## src/rtl/bcd_up_counter_2d_pkg.sv

```systemverilog
// Shared FSM encoding and BCD constants for the two-digit BCD up counter.
package bcd_up_counter_2d_pkg;

    typedef enum logic [1:0] {
        ST_IDLE  = 2'd0,
        ST_RUN   = 2'd1,
        ST_PAUSE = 2'd2,
        ST_DONE  = 2'd3
    } state_e;

    localparam logic [3:0] BCD_MAX  = 4'd9;
    localparam logic [3:0] BCD_ZERO = 4'd0;

    function automatic logic bcd_digit_ok(input logic [3:0] digit);
        return (digit <= BCD_MAX);
    endfunction

endpackage

```

## src/rtl/bcd_up_counter_2d_digit.sv

```systemverilog
// Single BCD digit up counter: load has priority over increment, wraps to 0 past limit.
module bcd_digit_up
    import bcd_up_counter_2d_pkg::*;
(
    input  logic       clk,
    input  logic       rst_n,
    input  logic       inc,
    input  logic [3:0] limit,
    input  logic       ld,
    input  logic [3:0] ld_val,
    output logic [3:0] value,
    output logic       wrap
);

    logic [3:0] value_q;
    logic [3:0] value_d;

    assign wrap  = inc && (value_q == limit);
    assign value = value_q;

    // Next digit value; anything at or above 9 also folds back to 0.
    always_comb begin
        value_d = value_q;
        if (ld) begin
            value_d = ld_val;
        end else if (inc) begin
            if ((value_q == limit) || (value_q >= BCD_MAX)) begin
                value_d = BCD_ZERO;
            end else begin
                value_d = value_q + 4'd1;
            end
        end else begin
            value_d = value_q;
        end
    end

    // Digit register.
    always_ff @(posedge clk or negedge rst_n) begin
        if (!rst_n) begin
            value_q <= BCD_ZERO;
        end else begin
            value_q <= value_d;
        end
    end

endmodule

```

## src/rtl/bcd_up_counter_2d.sv

```systemverilog
// Two-digit BCD up counter with run/pause FSM, load/clear and programmable terminal value.
module bcd_up_counter_2d
    import bcd_up_counter_2d_pkg::*;
#(
    parameter logic [3:0] MAX_TENS = 4'd5,
    parameter logic [3:0] MAX_ONES = 4'd9,
    parameter bit         WRAP     = 1'b1
)
(
    input  logic       clk,
    input  logic       rst_n,
    input  logic       tick,
    input  logic       start_pause,
    input  logic       clr,
    input  logic       load,
    input  logic [7:0] load_value,
    output logic [3:0] value_tens,
    output logic [3:0] value_ones,
    output logic       carry,
    output logic       running
);

    state_e     state_q, state_d;
    logic       carry_q, carry_d;
    logic       running_q;
    logic       inc_s, ld_s;
    logic [3:0] ld_tens_s, ld_ones_s;
    logic [3:0] tens_s, ones_s;
    logic       ones_wrap_s, tens_wrap_s;
    logic       at_term_s, reach_term_s, load_ok_s;
    logic [3:0] next_tens_s, next_ones_s;

    assign at_term_s   = (tens_s == MAX_TENS) && (ones_s == MAX_ONES);
    assign next_ones_s = (ones_s == BCD_MAX) ? BCD_ZERO : (ones_s + 4'd1);
    assign next_tens_s = (ones_s == BCD_MAX) ? (tens_s + 4'd1) : tens_s;
    assign reach_term_s = (next_tens_s == MAX_TENS) && (next_ones_s == MAX_ONES);
    // Digit-wise BCD compare is numeric once both digits are known valid.
    assign load_ok_s = bcd_digit_ok(load_value[7:4]) && bcd_digit_ok(load_value[3:0])
                       && (load_value <= {MAX_TENS, MAX_ONES});

    // Plain increment enable: only the lowest-priority tick path, below terminal.
    always_comb begin
        inc_s = 1'b0;
        if (!clr && !load && !start_pause && (state_q == ST_RUN) && tick && !at_term_s) begin
            inc_s = 1'b1;
        end else begin
            inc_s = 1'b0;
        end
    end

    // Control FSM, digit load path and carry generation (clr > load > start_pause > tick).
    always_comb begin
        state_d   = state_q;
        carry_d   = 1'b0;
        ld_s      = 1'b0;
        ld_tens_s = BCD_ZERO;
        ld_ones_s = BCD_ZERO;
        if (clr) begin
            ld_s    = 1'b1;
            state_d = ST_IDLE;
        end else if (load) begin
            if (load_ok_s) begin
                ld_s      = 1'b1;
                ld_tens_s = load_value[7:4];
                ld_ones_s = load_value[3:0];
                if (state_q == ST_DONE) begin
                    state_d = ST_PAUSE;
                end else begin
                    state_d = state_q;
                end
            end else begin
                state_d = state_q;
            end
        end else if (start_pause) begin
            case (state_q)
                ST_IDLE:  state_d = ST_RUN;
                ST_RUN:   state_d = ST_PAUSE;
                ST_PAUSE: state_d = ST_RUN;
                ST_DONE:  state_d = ST_DONE;
                default:  state_d = ST_IDLE;
            endcase
        end else if ((state_q == ST_RUN) && tick) begin
            if (at_term_s) begin
                if (WRAP) begin
                    ld_s    = 1'b1;
                    carry_d = 1'b1;
                end else begin
                    state_d = ST_DONE;
                end
            end else if (tens_wrap_s) begin
                // Cannot happen for a valid terminal; keeps the digits in range regardless.
                ld_s = 1'b1;
            end else if (!WRAP && reach_term_s) begin
                carry_d = 1'b1;
                state_d = ST_DONE;
            end else begin
                state_d = state_q;
            end
        end else begin
            state_d = state_q;
        end
    end

    bcd_digit_up u_ones (
        .clk    (clk),
        .rst_n  (rst_n),
        .inc    (inc_s),
        .limit  (BCD_MAX),
        .ld     (ld_s),
        .ld_val (ld_ones_s),
        .value  (ones_s),
        .wrap   (ones_wrap_s)
    );

    bcd_digit_up u_tens (
        .clk    (clk),
        .rst_n  (rst_n),
        .inc    (ones_wrap_s),
        .limit  (BCD_MAX),
        .ld     (ld_s),
        .ld_val (ld_tens_s),
        .value  (tens_s),
        .wrap   (tens_wrap_s)
    );

    // State, carry and running registers.
    always_ff @(posedge clk or negedge rst_n) begin
        if (!rst_n) begin
            state_q   <= ST_IDLE;
            carry_q   <= 1'b0;
            running_q <= 1'b0;
        end else begin
            state_q   <= state_d;
            carry_q   <= carry_d;
            running_q <= (state_d == ST_RUN);
        end
    end

    assign value_tens = tens_s;
    assign value_ones = ones_s;
    assign carry      = carry_q;
    assign running    = running_q;

endmodule

```

## config.mk

```make
export PLATFORM = ihp-sg13g2
export DESIGN_NAME = bcd_up_counter_2d
export DESIGN_NICKNAME = d
export VERILOG_FILES = /design/src/rtl/bcd_up_counter_2d_pkg.sv /design/src/rtl/bcd_up_counter_2d_digit.sv /design/src/rtl/bcd_up_counter_2d.sv
export SDC_FILE = /design/constraint.sdc
export NUM_CORES = 1
export LEC_CHECK = 0
export BUFFER_PORTS_ARGS = -buffer_cell sg13g2_buf_2
export CORE_AREA = 18 18 81 84
export CTS_CLUSTER_SIZE = 4
export DETAILED_ROUTE_END_ITERATION = 10
export DIE_AREA = 0 0 99 102
export SETUP_SLACK_MARGIN = 0.15
export SYNTH_ARGS = -nofsm -noshare
export SYNTH_HDL_FRONTEND = slang
export SYNTH_SLANG_ARGS = --single-unit
```

## constraint.sdc

```tcl
create_clock -name clk -period 2.4 [get_ports clk]
set_clock_uncertainty 0.05 [all_clocks]
set_input_delay 0.12 -clock clk [delete_from_list [all_inputs] [get_ports clk]]
set_output_delay 0.12 -clock clk [all_outputs]
set_load 0.02 [all_outputs]
```

Word-level counts from Yosys, hierarchy flattened
Index checks and enable logic that the tools add are counted.

storage, ports and cells
  logic and storage cells = 71
  register bits after elaboration = 12
  output and inout bits = 10
  input bits = 14

cells by class
  reductions and logical operators = 21
  muxes and demuxes = 31
  order comparisons = 5
  add/subtract/negate cells = 2
  equality and inequality tests = 7

operator list
  cell                                                       count
  two-way mux 4 bit                                          12
  two-way mux 1 bit                                          13
  logical AND 1 bit                                          11
  two-way mux 2 bit                                          5
  adder 4 x 1 -> 4 bit (second input constant)               2
  == test 4 bit (second input constant)                      2
  greater-or-equal comparator 4 bit (second input constant)  2
  <= comparator 4 bit (second input constant)                2
  <= comparator 8 x 7 -> 1 bit (second input constant)       1
  case mux 2 bit (3 select lines)                            1
  == test 2 x 1 -> 1 bit (second input constant)             2
  == test 2 bit (second input constant)                      2
  == test 4 x 3 -> 1 bit (second input constant)             1
  logical NOT 1 bit                                          4
  nonzero test 2 bit                                         2
  logical NOT 2 bit                                          1
  logical OR 1 bit                                           2
  OR reduction 2 bit                                         1

Longest topological paths before layout
Gate-level depths: netlist (run 1).

  depth in word-level cells = 16
  mapped depth = 6
  mapped depth without buffers = 5

By module
From an unflattened synthesis (run 1), not the netlist that was laid out.

unflattened totals
  cells, all modules = 108
  area total of the unflattened synthesis = 1542.0 um^2

by module, submodules not included
  module             cells each  area an instance (um^2)  times used
  bcd_digit_up       33          500.7                    2
  bcd_up_counter_2d  42          540.7                    1

Worst setup path after synthesis (run 1)
Ideal clock, no wire load.

  kind = register -> register
  start = reg u_tens.value_q[0], in the netlist u_tens.value[0]
  end = reg u_tens.value_q[1], in the netlist u_tens.value[1]
  clock period less this slack = 1229 ps
  stages on the path, launching flop included = 7
  setup time = 138 ps
  arrival = 1041 ps
  data required time = 2212 ps
  path buffers = 1
  setup slack = 1171 ps
  path through = dfrbpq_1 -> buf_4 -> nand2b_1 -> nor4_1 -> a221oi_1 -> a21o_1 -> a221oi_1

between the ends
  longest elaborated chain between the ends = 14
  elaborated cells between the ends (all ways) = 21

RTL lines
  what                                                     line                           text
  start, declared                                          bcd_up_counter_2d_digit.sv:15  logic [3:0] value_q;
  start signal, assigned                                   bcd_up_counter_2d_digit.sv:42  value_q <= value_d;
  == test 4 x 3 -> 1 bit                                   bcd_up_counter_2d.sv:33        assign at_term_s = (tens_s == MAX_TENS) && (ones_s == MAX_ONES);
  logical AND 1 bit                                        bcd_up_counter_2d.sv:33
  logical NOT 1 bit                                        bcd_up_counter_2d.sv:44        if (!clr && !load && !start_pause && (state_q == ST_RUN) && tick && !at_term_s) begin
  logical AND 1 bit                                        bcd_up_counter_2d.sv:44
  two-way mux 1 bit                                        bcd_up_counter_2d.sv:44
  logical AND 1 bit (2 in series)                          bcd_up_counter_2d_digit.sv:18  assign wrap = inc && (value_q == limit);
  two-way mux 1 bit                                        bcd_up_counter_2d.sv:90        end else if (tens_wrap_s) begin
  two-way mux 1 bit                                        bcd_up_counter_2d.sv:83        if (at_term_s) begin
  two-way mux 1 bit                                        bcd_up_counter_2d.sv:82        end else if ((state_q == ST_RUN) && tick) begin
  two-way mux 1 bit                                        bcd_up_counter_2d.sv:74        end else if (start_pause) begin
  two-way mux 1 bit                                        bcd_up_counter_2d.sv:61        end else if (load) begin
  two-way mux 1 bit                                        bcd_up_counter_2d.sv:58        if (clr) begin
  two-way mux 4 bit or nonzero test 2 bit (tied branches)  n/a

Parallel ways exist; a longest one is shown, timed or not. The select of a mux whose other input is x is not followed.
A chain may end at the register's enable or synchronous reset.

Worst setup path after layout (run 1)
  start = reg state_q[1]
  end = reg u_tens.value_q[1], in the netlist u_tens.value[1]

between the ends
  longest elaborated chain between the ends = 14
  elaborated cells between the ends (all ways) = 16

RTL lines
  what                                                     line                                              text
  start, declared                                          bcd_up_counter_2d.sv:23                           state_e state_q, state_d;
  start signal, assigned                                   bcd_up_counter_2d.sv:133                          state_q <= state_d;
  == test 2 x 1 -> 1 bit *                                 bcd_up_counter_2d.sv:44, bcd_up_counter_2d.sv:82
  logical AND 1 bit (3 in series)                          bcd_up_counter_2d.sv:44
  two-way mux 1 bit                                        bcd_up_counter_2d.sv:44
  logical AND 1 bit (2 in series)                          bcd_up_counter_2d_digit.sv:18
  two-way mux 1 bit                                        bcd_up_counter_2d.sv:90
  two-way mux 1 bit                                        bcd_up_counter_2d.sv:83
  two-way mux 1 bit                                        bcd_up_counter_2d.sv:82
  two-way mux 1 bit                                        bcd_up_counter_2d.sv:74
  two-way mux 1 bit                                        bcd_up_counter_2d.sv:61
  two-way mux 1 bit                                        bcd_up_counter_2d.sv:58
  two-way mux 4 bit or nonzero test 2 bit (tied branches)  n/a

Mark *: on every way between the ends. The rest lies on a longest branch, timed or not.

==> summary.md, run 1 <==
| Metric | Value |
|---|---|
| Clk Latency, worst-skew pair | 0.17 ns |
| Primary FF master, synth | dfrbpq_1 |
| Critical Path Start | state_q[1]$_DFF_PN0_ |
| Drt drc | 0 |
| WHS | 0.0697 ns |
| Routability congestion estimate | 0.481 |
| Maximum vdd drop | 1.99 mV |
| Total power | 0.424 mW |
| Layout Utilization | 0.431 |
| Max-fanout violation count | 0 |
| DIE AREA | 0.0101 sq mm |
| F_max | 0.699 GHz |
| CTS tree | done |
| Drt total wl | 3.19 mm |
| Largest net degree at the start of global routing | 9 |
| Post-Layout Cell Count | 133 |
| Io pins | 24 |
| CP max stage cell | nor4_2 |
| # nets final | 149 |
| Number of global-route vias before repair | 850 |
| Hold buffers post-CTS | 0 |
| Die width | 99 um |
| Post-cts gate resize count | 0 |
| Hold_sp | load_value[4] |
| Syn Nets | 119 |
| Worst-Margin Slew | 0.449 ns |
| Layout cell share with drive strength beyond 1 | 0.233 |
| Tcrit/Tclk final | 0.596 |
| Setup CP Type | flip-flop to flip-flop |
| Starting Density | 0.371 |
| Syn Inst Count | 105 |
| WP data required | 2.38 ns |
| Crit end category | flip-flop |
| CTS buffer count | 3 |
| Clock-pin slew on the worst setup and hold paths | 0.07 ns |
| Root Buffer | buf_2 |
| Post-synthesis xor/xnor area fraction | 0.00976 |
| Clock tree buffer depth | 2 |
| DRT antenna net count | 0 |
| Setup_tns | 0 ns |
| Worst hold path class | primary input to flip-flop |
| CTS Sinks | 12 |
| Post-synthesis compound-gate area fraction | 0.201 |
| Die H | 102 um |
| Initial antenna violation count | 0 |
| RSZ-0062 raised after global routing | false |
| Final hold violation count | 0 |
| CP max FO | 8 |
| Final setup viols | 0 |
| Critical path, cell by cell | nand2b_2 > nor4_2 > nand4_1 > buf_1 > a21o_1 > a221oi_1 |
| Netlist cell types | 28 |
| DP HPWL | 2.55 mm |
| Ant diodes | 0 |
| IO Port Bufs | 23 |
| GR Overflow Total | 0 |
| Critical Path Start Type | flip-flop |
| Synth warnings | 1 |
| Tap cell count | 0 |
| Initial DRC count | 53 |
| Syn-to-layout area delta | 16.2% |
| Post-synthesis mux area share | 0.0134 |
| Rel. slew slack | 0.821 |
| First-pass GRT wire length | 5.21 mm |
| Largest family of logic cells by synthesized area | simple AND/OR/NAND/NOR gates |
| Slowest stage delay, CP | 0.27 ns |
| Vias | 852 |
| Routed len/inst | 23.9 um |
| Total GRT Usage | 0.0471 |
| Core footprint | 0.00401 sq mm |
| Placed insts | 130 |
| Crit path time final | 1.43 ns |
| WP data arrival | 1.41 ns |
| Mapped Avg Cell Area | 14.2 sq um |
| Simple-gate share of the synthesized area | 0.331 |
| Synth Register Bits | 12 |
| First-pass detailed-route iteration total | 4 |
| Cell area after synthesis | 0.00149 sq mm |
| Core Rows | 17 |
| P per Cell Area | 245 mW/mm^2 |
| Max-Cap Viols | 0 |
| H-tree depth | 1 |
| Register area share after synthesis | 0.395 |
| FF-to-FF Start | state_q[1]$_DFF_PN0_ |
| Status | complete, no violations |
| Via density | 6.41 |
| Slew Limit Fails | 0 |
| Setup bufs post-CTS | 0 |
| LEAKAGE | 146 nW |
[logic make-up after synthesis]
group | Yosys count
flip-flops | 12
AND/OR/NAND/NOR | 53
AO/OA/AOI/OAI | 27
multiplexers | 1
buffers and inverters | 11
XOR/XNOR | 1
[synth_stat cells, types with 3 or more instances]
cell | count | share of area
a21o_1 | 3 | 0.026
a21oi_1 | 9 | 0.055
a221oi_1 | 7 | 0.068
a22oi_1 | 3 | 0.022
and2_1 | 3 | 0.018
dfrbpq_1 | 12 | 0.40
inv_1 | 8 | 0.029
nand2_1 | 8 | 0.039
nand3_1 | 4 | 0.024
nor2_1 | 9 | 0.044
nor2b_1 | 6 | 0.037
nor3_1 | 8 | 0.049
nor4_1 | 3 | 0.022
o21ai_1 | 5 | 0.030
or2_1 | 4 | 0.024
[metal layers]
metal   global-route usage  up-vias  wire (um)
Metal5                   0        -          0
Metal4             0.00282        0         79
Metal3              0.0740       17       1430
Metal2               0.116      388       1680
Metal1                   -      447          -
[worst max-delay path, delay by kind of cell, from the launching register on]
kind	cells	cell delay [ns]
AOI/OAI and AO/OA	2	0.26
DFF	1	0.21
and+or+nand+nor	3	0.60
buffers and inverters	1	0.18
[cell type report]
| cell class | instances | area [sq um] |
|---|---|---|
| flip-flops and latches | 12 | 588 |
| clock buffers | 3 | 27.2 |
| multi-input cells | 82 | 826 |
| fillers | 275 | 2280 |
| repair buffers | 28 | 245 |
| inverters | 8 | 43.5 |
[metrics by stage]
step,area (sq um),setup slack [ns]
4_1_cts,1730,0.982
2_1_floorplan,1490,1.17
3_3_place_gp,1700,1.05
5_1_grt,1730,0.809
6_report,1730,0.969
3_5_place_dp,1700,1.00
[flip-flops by register name (all words and copies together), names as in the netlist]
register,cells
carry,1
running,1
state_q,2
u_ones.value,4
u_tens.value,4
[final timing paths]
path | to | slack [ns] | cells after the start
worst max register to register | u_tens.value[1]$_DFFE_PN0P_ | 0.97 | 6
worst min register to register | state_q[0]$_DFF_PN0_ | 0.28 | 1
worst min-delay path | u_tens.value[0]$_DFFE_PN0P_ | 0.07 | 3
worst max-delay path | u_tens.value[1]$_DFFE_PN0P_ | 0.97 | 6
min in group asynchronous | u_ones.value[3]$_DFFE_PN0P_ | 0.12 | 1
max in group asynchronous | running$_DFF_PN0_ | 1.90 | 2
[where the power goes]
group,total (mW),internal (mW),switching (mW)
combinational,0.0690,0.0294,0.0396
clock,0.0671,0.0251,0.0419
sequential,0.288,0.281,0.00659
total,0.424,0.335,0.0881
[placed cells by master, fill, tap and decap left out, drive strengths merged, types with 2 or more instances in the layout]
cell type  instances
a21o               3
a21oi              9
a221oi             7
a22oi              3
and2               3
buf               31
dfrbpq            12
inv                8
nand2              8
nand2b             2
nand3              4
nor2               9
nor2b              6
nor3               8
nor4               4
o21ai              5
or2                5
No activity file was read; power rests on OpenSTA's default activity.
==> run 2, diff against run 1 <==
==> constraint.sdc (replaced) <==
create_clock -name clk -period 1.1 [get_ports clk]
set_clock_uncertainty 0.05 [all_clocks]
set_input_delay 0.055 -clock clk [delete_from_list [all_inputs] [get_ports clk]]
set_output_delay 0.055 -clock clk [all_outputs]
set_load 0.02 [all_outputs]
==> summary.md, run 2 (synthesized netlist as in run 1, its figures left out) <==
| Metric | Value |
|---|---|
| Maximum vdd drop | 2.13 mV |
| Rel. slew slack | 0.889 |
| Crit path time final | 1.22 ns |
| Initial antenna violation count | 0 |
| Commonest non-fill, non-tap cells in the layout | 46 x buf_1, 30 x buf_2, 8 x inv_1, 8 x a21oi_1 |
| First-pass detailed-route iteration total | 4 |
| CTS buffer count | 3 |
| Switch Pwr | 0.212 mW |
| Metal4 WL | 399 um |
| Storage cell area | 599 sq um |
| Hold_sp | load_value[4] |
| P_int | 0.768 mW |
| Setup CP Type | flip-flop to flip-flop |
| Core footprint | 0.00401 sq mm |
| Clock share of power | 0.162 |
| Min-Delay Path Depth | 3 |
| Total power | 0.981 mW |
| Placed insts | 151 |
| Clk Latency, worst-skew pair | 0.17 ns |
| CP max FO | 3 |
| WP data required | 1.10 ns |
| P per Cell Area | 452 mW/mm^2 |
| Root Buffer | buf_2 |
| Slowest stage delay, CP | 0.21 ns |
| Ant diodes | 0 |
| Final WS setup | -0.123 ns |
| # nets final | 195 |
| Number of global-route vias before repair | 959 |
| CTS tree | done |
| Register-to-register setup slack | -0.12 ns |
| Via density | 5.81 |
| Slew Limit Fails | 0 |
| WL Metal3 | 1.60 mm |
| Seq pwr share | 0.637 |
| Setup_tns | -0.630 ns |
| Syn-to-layout area delta | 45.9% |
| Die width | 99 um |
| DP HPWL | 2.87 mm |
| Reg2reg path depth | 12 |
| Hold path endpoint | u_tens.value[0]$_DFFE_PN0P_ |
| Starting Density | 0.371 |
| Combinational share of power | 0.201 |
| Switching part of the total | 0.216 |
| Routability congestion estimate | 0.472 |
| Initial DRC count | 140 |
| Crit end category | flip-flop |
| CTS Sinks | 12 |
| RSZ-0062 raised after global routing | true |
| Critical Path Start Type | flip-flop |
| Worst-Margin Slew | 0.278 ns |
| Area of the multi-input gates | 884 sq um |
| Reg2reg end | state_q[1]$_DFF_PN0_ |
| Status | finished, violations left |
| Leading cell type in the layout, fill and taps excluded | buf_1 |
| Final hold violation count | 0 |
| LEAKAGE | 121 nW |
| CP Buf/Inv Count | 9 |
| Largest net degree at the start of global routing | 9 |
| Vias | 1046 |
| Cell mode on critical path | buf_1 |
| CP max stage cell | dfrbpq_1 |
| Io pins | 24 |
| Tcrit/Tclk final | 1.11 |
| H-tree depth | 1 |
| FF-to-FF Start | state_q[1]$_DFF_PN0_ |
| First-pass GRT wire length | 5.93 mm |
| DIE AREA | 0.0101 sq mm |
| DRT antenna net count | 0 |
| Place WS | -0.0482 ns |
| GR Overflow Total | 0 |
| Drt total wl | 3.97 mm |
| Kind of cell adding the most delay to the critical path | buffers and inverters |
| Die H | 102 um |
| WP data arrival | 1.22 ns |
| Final setup viols | 10 |
| Layout cell share with drive strength beyond 1 | 0.294 |
| Tap cell count | 0 |
| Layout fillers | 251 |
| Core Rows | 17 |
| Routed len/inst | 22.1 um |
| Max-fanout violation count | 0 |
| WHS | 0.00456 ns |
| Drt drc | 0 |
| Worst hold path class | primary input to flip-flop |
| Total GRT Usage | 0.0528 |
| IO Port Bufs | 23 |
| Clock-pin slew on the worst setup and hold paths | 0.08 ns |
| Max-Cap Viols | 0 |
| Clock tree buffer depth | 2 |
| Failing checks | negative setup slack |
| Wl on Metal2 | 1.97 mm |
| F_max | 0.818 GHz |
| Hold buffers post-CTS | 0 |
| Critical path, cell by cell | buf_1 > buf_1 > buf_1 > buf_1 > buf_1 > buf_1 > buf_1 > buf_1 > buf_2 > nor2b_2 > a21oi_1 > nor2_1 |
| Post-Layout Cell Count | 180 |
-- run 2: cell types whose count changed in the layout (fill, tap and decap cells not counted), moves of 2 or more --
cell | previous run | this run
buf_1 | 5 | 46
dfrbpq_1 | 12 | 6
dfrbpq_2 | 0 | 6
buf_2 | 26 | 30
nor3_1 | 8 | 5
nor3_2 | 0 | 3
nor2_1 | 9 | 7
nor2_2 | 0 | 2
-- run 2: tightest hold or removal path, cell delays in order --
cell and delay (ns):
buf_2 0.06, nand2_1 0.03, a221oi_1 0.05
-- run 2: worst max-delay path by stage --
| stage | startpoint | end | slack, ns | cells after the start |
|---|---|---|---|---|
| floorplan | state_q[1]$_DFF_PN0_ | u_tens.value[1]$_DFFE_PN0P_ | -0.04 | 6 |
| global placement | u_tens.value[2]$_DFFE_PN0P_ | u_ones.value[1]$_DFFE_PN0P_ | -0.04 | 6 |
| detailed placement | u_tens.value[2]$_DFFE_PN0P_ | u_ones.value[2]$_DFFE_PN0P_ | -0.05 | 6 |
| CTS | u_ones.value[2]$_DFFE_PN0P_ | u_tens.value[0]$_DFFE_PN0P_ | -0.06 | 6 |
| global route | state_q[1]$_DFF_PN0_ | state_q[1]$_DFF_PN0_ | -0.20 | 12 |
| finish | state_q[1]$_DFF_PN0_ | state_q[1]$_DFF_PN0_ | -0.12 | 12 |
-- run 2: layout make-up --
cell class	count	area share
Clock buffer	4	0.0159
Inverter	8	0.0201
Sequential cell	12	0.276
Multi-Input combinational cell	82	0.407
Timing Repair Buffer	74	0.281
-- run 2: power groups by stage --
stage / Sequential, mW / Clock (mW) / Combinational (mW)
finish: 0.625 / 0.159 / 0.197
global route: 0.625 / 0.178 / 0.219
CTS: 0.624 / 0.164 / 0.176
detailed placement: 0.637 / 0 / 0.171
global placement: 0.637 / 0 / 0.168
floorplan: 0.657 / 0 / 0.0784
-- run 2: timing repair --
item | 4_1_cts | 5_1_grt
endpoints found under the setup margin | 9 | 9
gates resized for setup | 3 | 11
setup buffers | 6 | 19
pin swaps | 4 | 6
endpoints found under the hold margin | 0 | 0
-- run 2: per-stage QoR --
step / cell area (sq um) / utilization
after global placement: 1890 / 0.470
final: 2170 / 0.541
after detailed placement: 1890 / 0.470
after global routing: 2170 / 0.541
after CTS: 1970 / 0.492
after floorplan: 1520 / -
-- run 2: metal layers --
layer   part of all wire  global-route usage
Metal5                 0                   0
Metal4              0.10                   0
Metal3              0.40              0.0766
Metal2              0.50               0.141
==> run 3, diff against run 2 <==
--- a/config.mk
+++ b/config.mk
@@ -6,11 +6,14 @@
 export NUM_CORES = 1
 export LEC_CHECK = 0
 export BUFFER_PORTS_ARGS = -buffer_cell sg13g2_buf_2
+export CAP_MARGIN = 25
 export CORE_AREA = 18 18 81 84
 export CTS_CLUSTER_SIZE = 4
 export DETAILED_ROUTE_END_ITERATION = 10
 export DIE_AREA = 0 0 99 102
+export HOLD_SLACK_MARGIN = 0.06
 export SETUP_SLACK_MARGIN = 0.15
 export SYNTH_ARGS = -nofsm -noshare
 export SYNTH_HDL_FRONTEND = slang
+export SYNTH_HIERARCHICAL = 1
 export SYNTH_SLANG_ARGS = --single-unit
==> summary.md, run 3 <==
| Metric | Value |
|---|---|
| LEAKAGE | 123 nW |
| Clock-pin slew on the worst setup and hold paths | 0.07 ns |
| Failing checks | negative setup slack |
| Crit end category | flip-flop |
| CTS Sinks | 12 |
| WL Metal3 | 1.31 mm |
| Synth top area cells | dfrbpq_1 38%, xor2_1 9.4%, and2_1 7.1% |
| Final WS setup | -0.397 ns |
| First-pass GRT wire length | 5.41 mm |
| Critical path, cell by cell | nand2b_1 > nor4_2 > nor2b_2 > and2_1 > and2_1 > and2_1 > nand2b_1 > a21o_2 > buf_8 > nor2b_2 > a22oi_1 > o21ai_1 |
| Core Rows | 17 |
| CTS tree | done |
| RSZ-0062 raised after global routing | true |
| Drt total wl | 3.46 mm |
| Routed len/inst | 19.6 um |
| Top-area cell type share of the netlist area | 0.381 |
| DP HPWL | 2.77 mm |
| Slowest stage delay, CP | 0.20 ns |
| Top post-synthesis cells by count | 12 x and2_1, 12 x dfrbpq_1, 10 x xor2_1 |
| Core footprint | 0.00401 sq mm |
| Mapped Avg Cell Area | 14.3 sq um |
| Clk Latency, worst-skew pair | 0.17 ns |
| Clock tree buffer depth | 2 |
| Placed insts | 166 |
| Synth warnings | 5 |
| Number of global-route vias before repair | 896 |
| Fin area | 0.00217 sq mm |
| Tcrit/Tclk final | 1.36 |
| Crit path time final | 1.50 ns |
| H-tree depth | 1 |
| P per Cell Area | 421 mW/mm^2 |
| Routability congestion estimate | 0.486 |
| Status | finished, violations left |
| Metal4 WL | 105 um |
| Max Used Layer | Metal4 |
| Io pins | 24 |
| Post-DP Area | 0.00202 sq mm |
| Worst hold path class | primary input to flip-flop |
| Slew Limit Fails | 0 |
| Cell mode on critical path | and2_1 |
| Vias | 920 |
| Final hold violation count | 0 |
| Top cell type by total area after synthesis | dfrbpq_1 |
| Die H | 102 um |
| Maximum vdd drop | 3.24 mV |
| Wl on Metal2 | 2.04 mm |
| Commonest non-fill, non-tap cells in the layout | 32 x buf_1, 29 x buf_2, 12 x and2_1 |
| Setup CP Type | flip-flop to flip-flop |
| Total GRT Usage | 0.0481 |
| Starting Density | 0.385 |
| Root Buffer | buf_2 |
| Setup_tns | -3.03 ns |
| WP data arrival | 1.50 ns |
| Primary FF master, synth | dfrbpq_1 |
| # nets final | 191 |
| Max-Cap Viols | 0 |
| Ant diodes | 0 |
| Netlist cell types | 24 |
| First-pass detailed-route iteration total | 4 |
| Register area share after synthesis | 0.381 |
| Initial DRC count | 51 |
| Post-Layout Cell Count | 176 |
| IO Port Bufs | 23 |
| Die width | 99 um |
| GR Overflow Total | 0 |
| DIE AREA | 0.0101 sq mm |
| Syn-to-layout area delta | 40.9% |
| WP data required | 1.11 ns |
| Final setup viols | 8 |
| Cell area after synthesis | 0.00154 sq mm |
| Worst-Margin Slew | 0.192 ns |
| Layout fillers | 247 |
| Rel. slew slack | 0.923 |
| DRT antenna net count | 0 |
| Critical Path Start Type | flip-flop |
| CP max FO | 8 |
| Drt drc | 0 |
| F_max | 0.668 GHz |
| Via density | 5.23 |
| Tap cell count | 0 |
| Initial antenna violation count | 0 |
| CTS buffer count | 3 |
| Max-fanout violation count | 0 |
| Leading cell type in the layout, fill and taps excluded | buf_1 |
| Synth Register Bits | 12 |
| Largest net degree at the start of global routing | 9 |
| Layout cell share with drive strength beyond 1 | 0.273 |
| Syn Inst Count | 108 |
| CP max stage cell | dfrbpq_2 |
| WHS | 0.0211 ns |
run 3: cell types whose count changed after synthesis, sizes merged, moves of 4 or more:
cell and delta:
xor2 +10, and2 +9, a21oi -6, a221oi -6
or2 -5, nor3 -4, o21ai +4
run 3: path summary, 6_finish.rpt:
kind / from / endpoint / slack, ns / cells past startpoint
max reg2reg: state_q[1]$_DFF_PN0_ / u_ones/value[2]$_DFFE_PN0P_ / -0.40 / 12
min: clr / carry$_DFF_PN0_ / 0.02 / 3
min in group asynchronous: rst_n / state_q[1]$_DFF_PN0_ / 0.07 / 1
min reg2reg: state_q[0]$_DFF_PN0_ / state_q[1]$_DFF_PN0_ / 0.35 / 3
max: state_q[1]$_DFF_PN0_ / u_ones/value[2]$_DFFE_PN0P_ / -0.40 / 12
max in group asynchronous: rst_n / u_tens/value[3]$_DFFE_PN0P_ / 0.68 / 2
run 3: metal layers:
layer,GRT usage,vias up
Metal5,0,-
Metal4,0,0
Metal3,0.0643,24
Metal2,0.135,393
Metal1,-,503
run 3: logic make-up (layout without fill, tap and decap cells):
family | after synthesis | in the layout | share of synthesized area
buffers and inverters | 9 | 70 | 0.0365
AO/OA/AOI/OAI | 20 | 20 | 0.130
AND/OR/NAND/NOR | 50 | 50 | 0.299
XOR/XNOR | 14 | 14 | 0.132
multiplexers | 1 | 1 | 0.0118
flip-flops | 12 | 12 | 0.381
other | 2 | 9 | 0.00941
run 3: repair_timing:
action | in CTS | in global routing
resized for setup | 7 | 5
setup endpoints to repair | 8 | 8
pin swaps | 2 | 2
hold endpoints to repair | 1 | 1
setup buffers | 4 | 2
run 3: area by class of cell:
type	instances	area, sq um	area share
repair buffers	59	508	0.234
inverters	7	38.1	0.0175
clock buffers	4	34.5	0.0159
multi-input cells	85	929	0.427
tie cells	9	65.3	0.0301
flip-flops and latches	12	599	0.275
run 3: stage by stage:
| stage | utilization | setup WS (ns) | power, mW |
|---|---|---|---|
| 2_1_floorplan | - | -0.455 | 0.699 |
| 3_3_place_gp | 0.503 | -0.350 | 0.749 |
| 3_5_place_dp | 0.503 | -0.470 | 0.754 |
| 4_1_cts | 0.532 | -0.385 | 0.915 |
| 5_1_grt | 0.542 | -0.506 | 0.949 |
| 6_report | 0.542 | -0.397 | 0.916 |
run 3: where the power goes:
part	total (mW)	switching, mW	internal [mW]
sequential	0.610	0.00608	0.604
clock	0.157	0.0916	0.0648
combinational	0.149	0.0752	0.0736
run 3: critical path: cells and delay by family (launching register included):
family                 cells  cell delay (ns)
AOI/OAI and AO/OA          3             0.29
buffers and inverters      1             0.10
DFF                        1             0.20
and+or+nand+nor            8             0.74
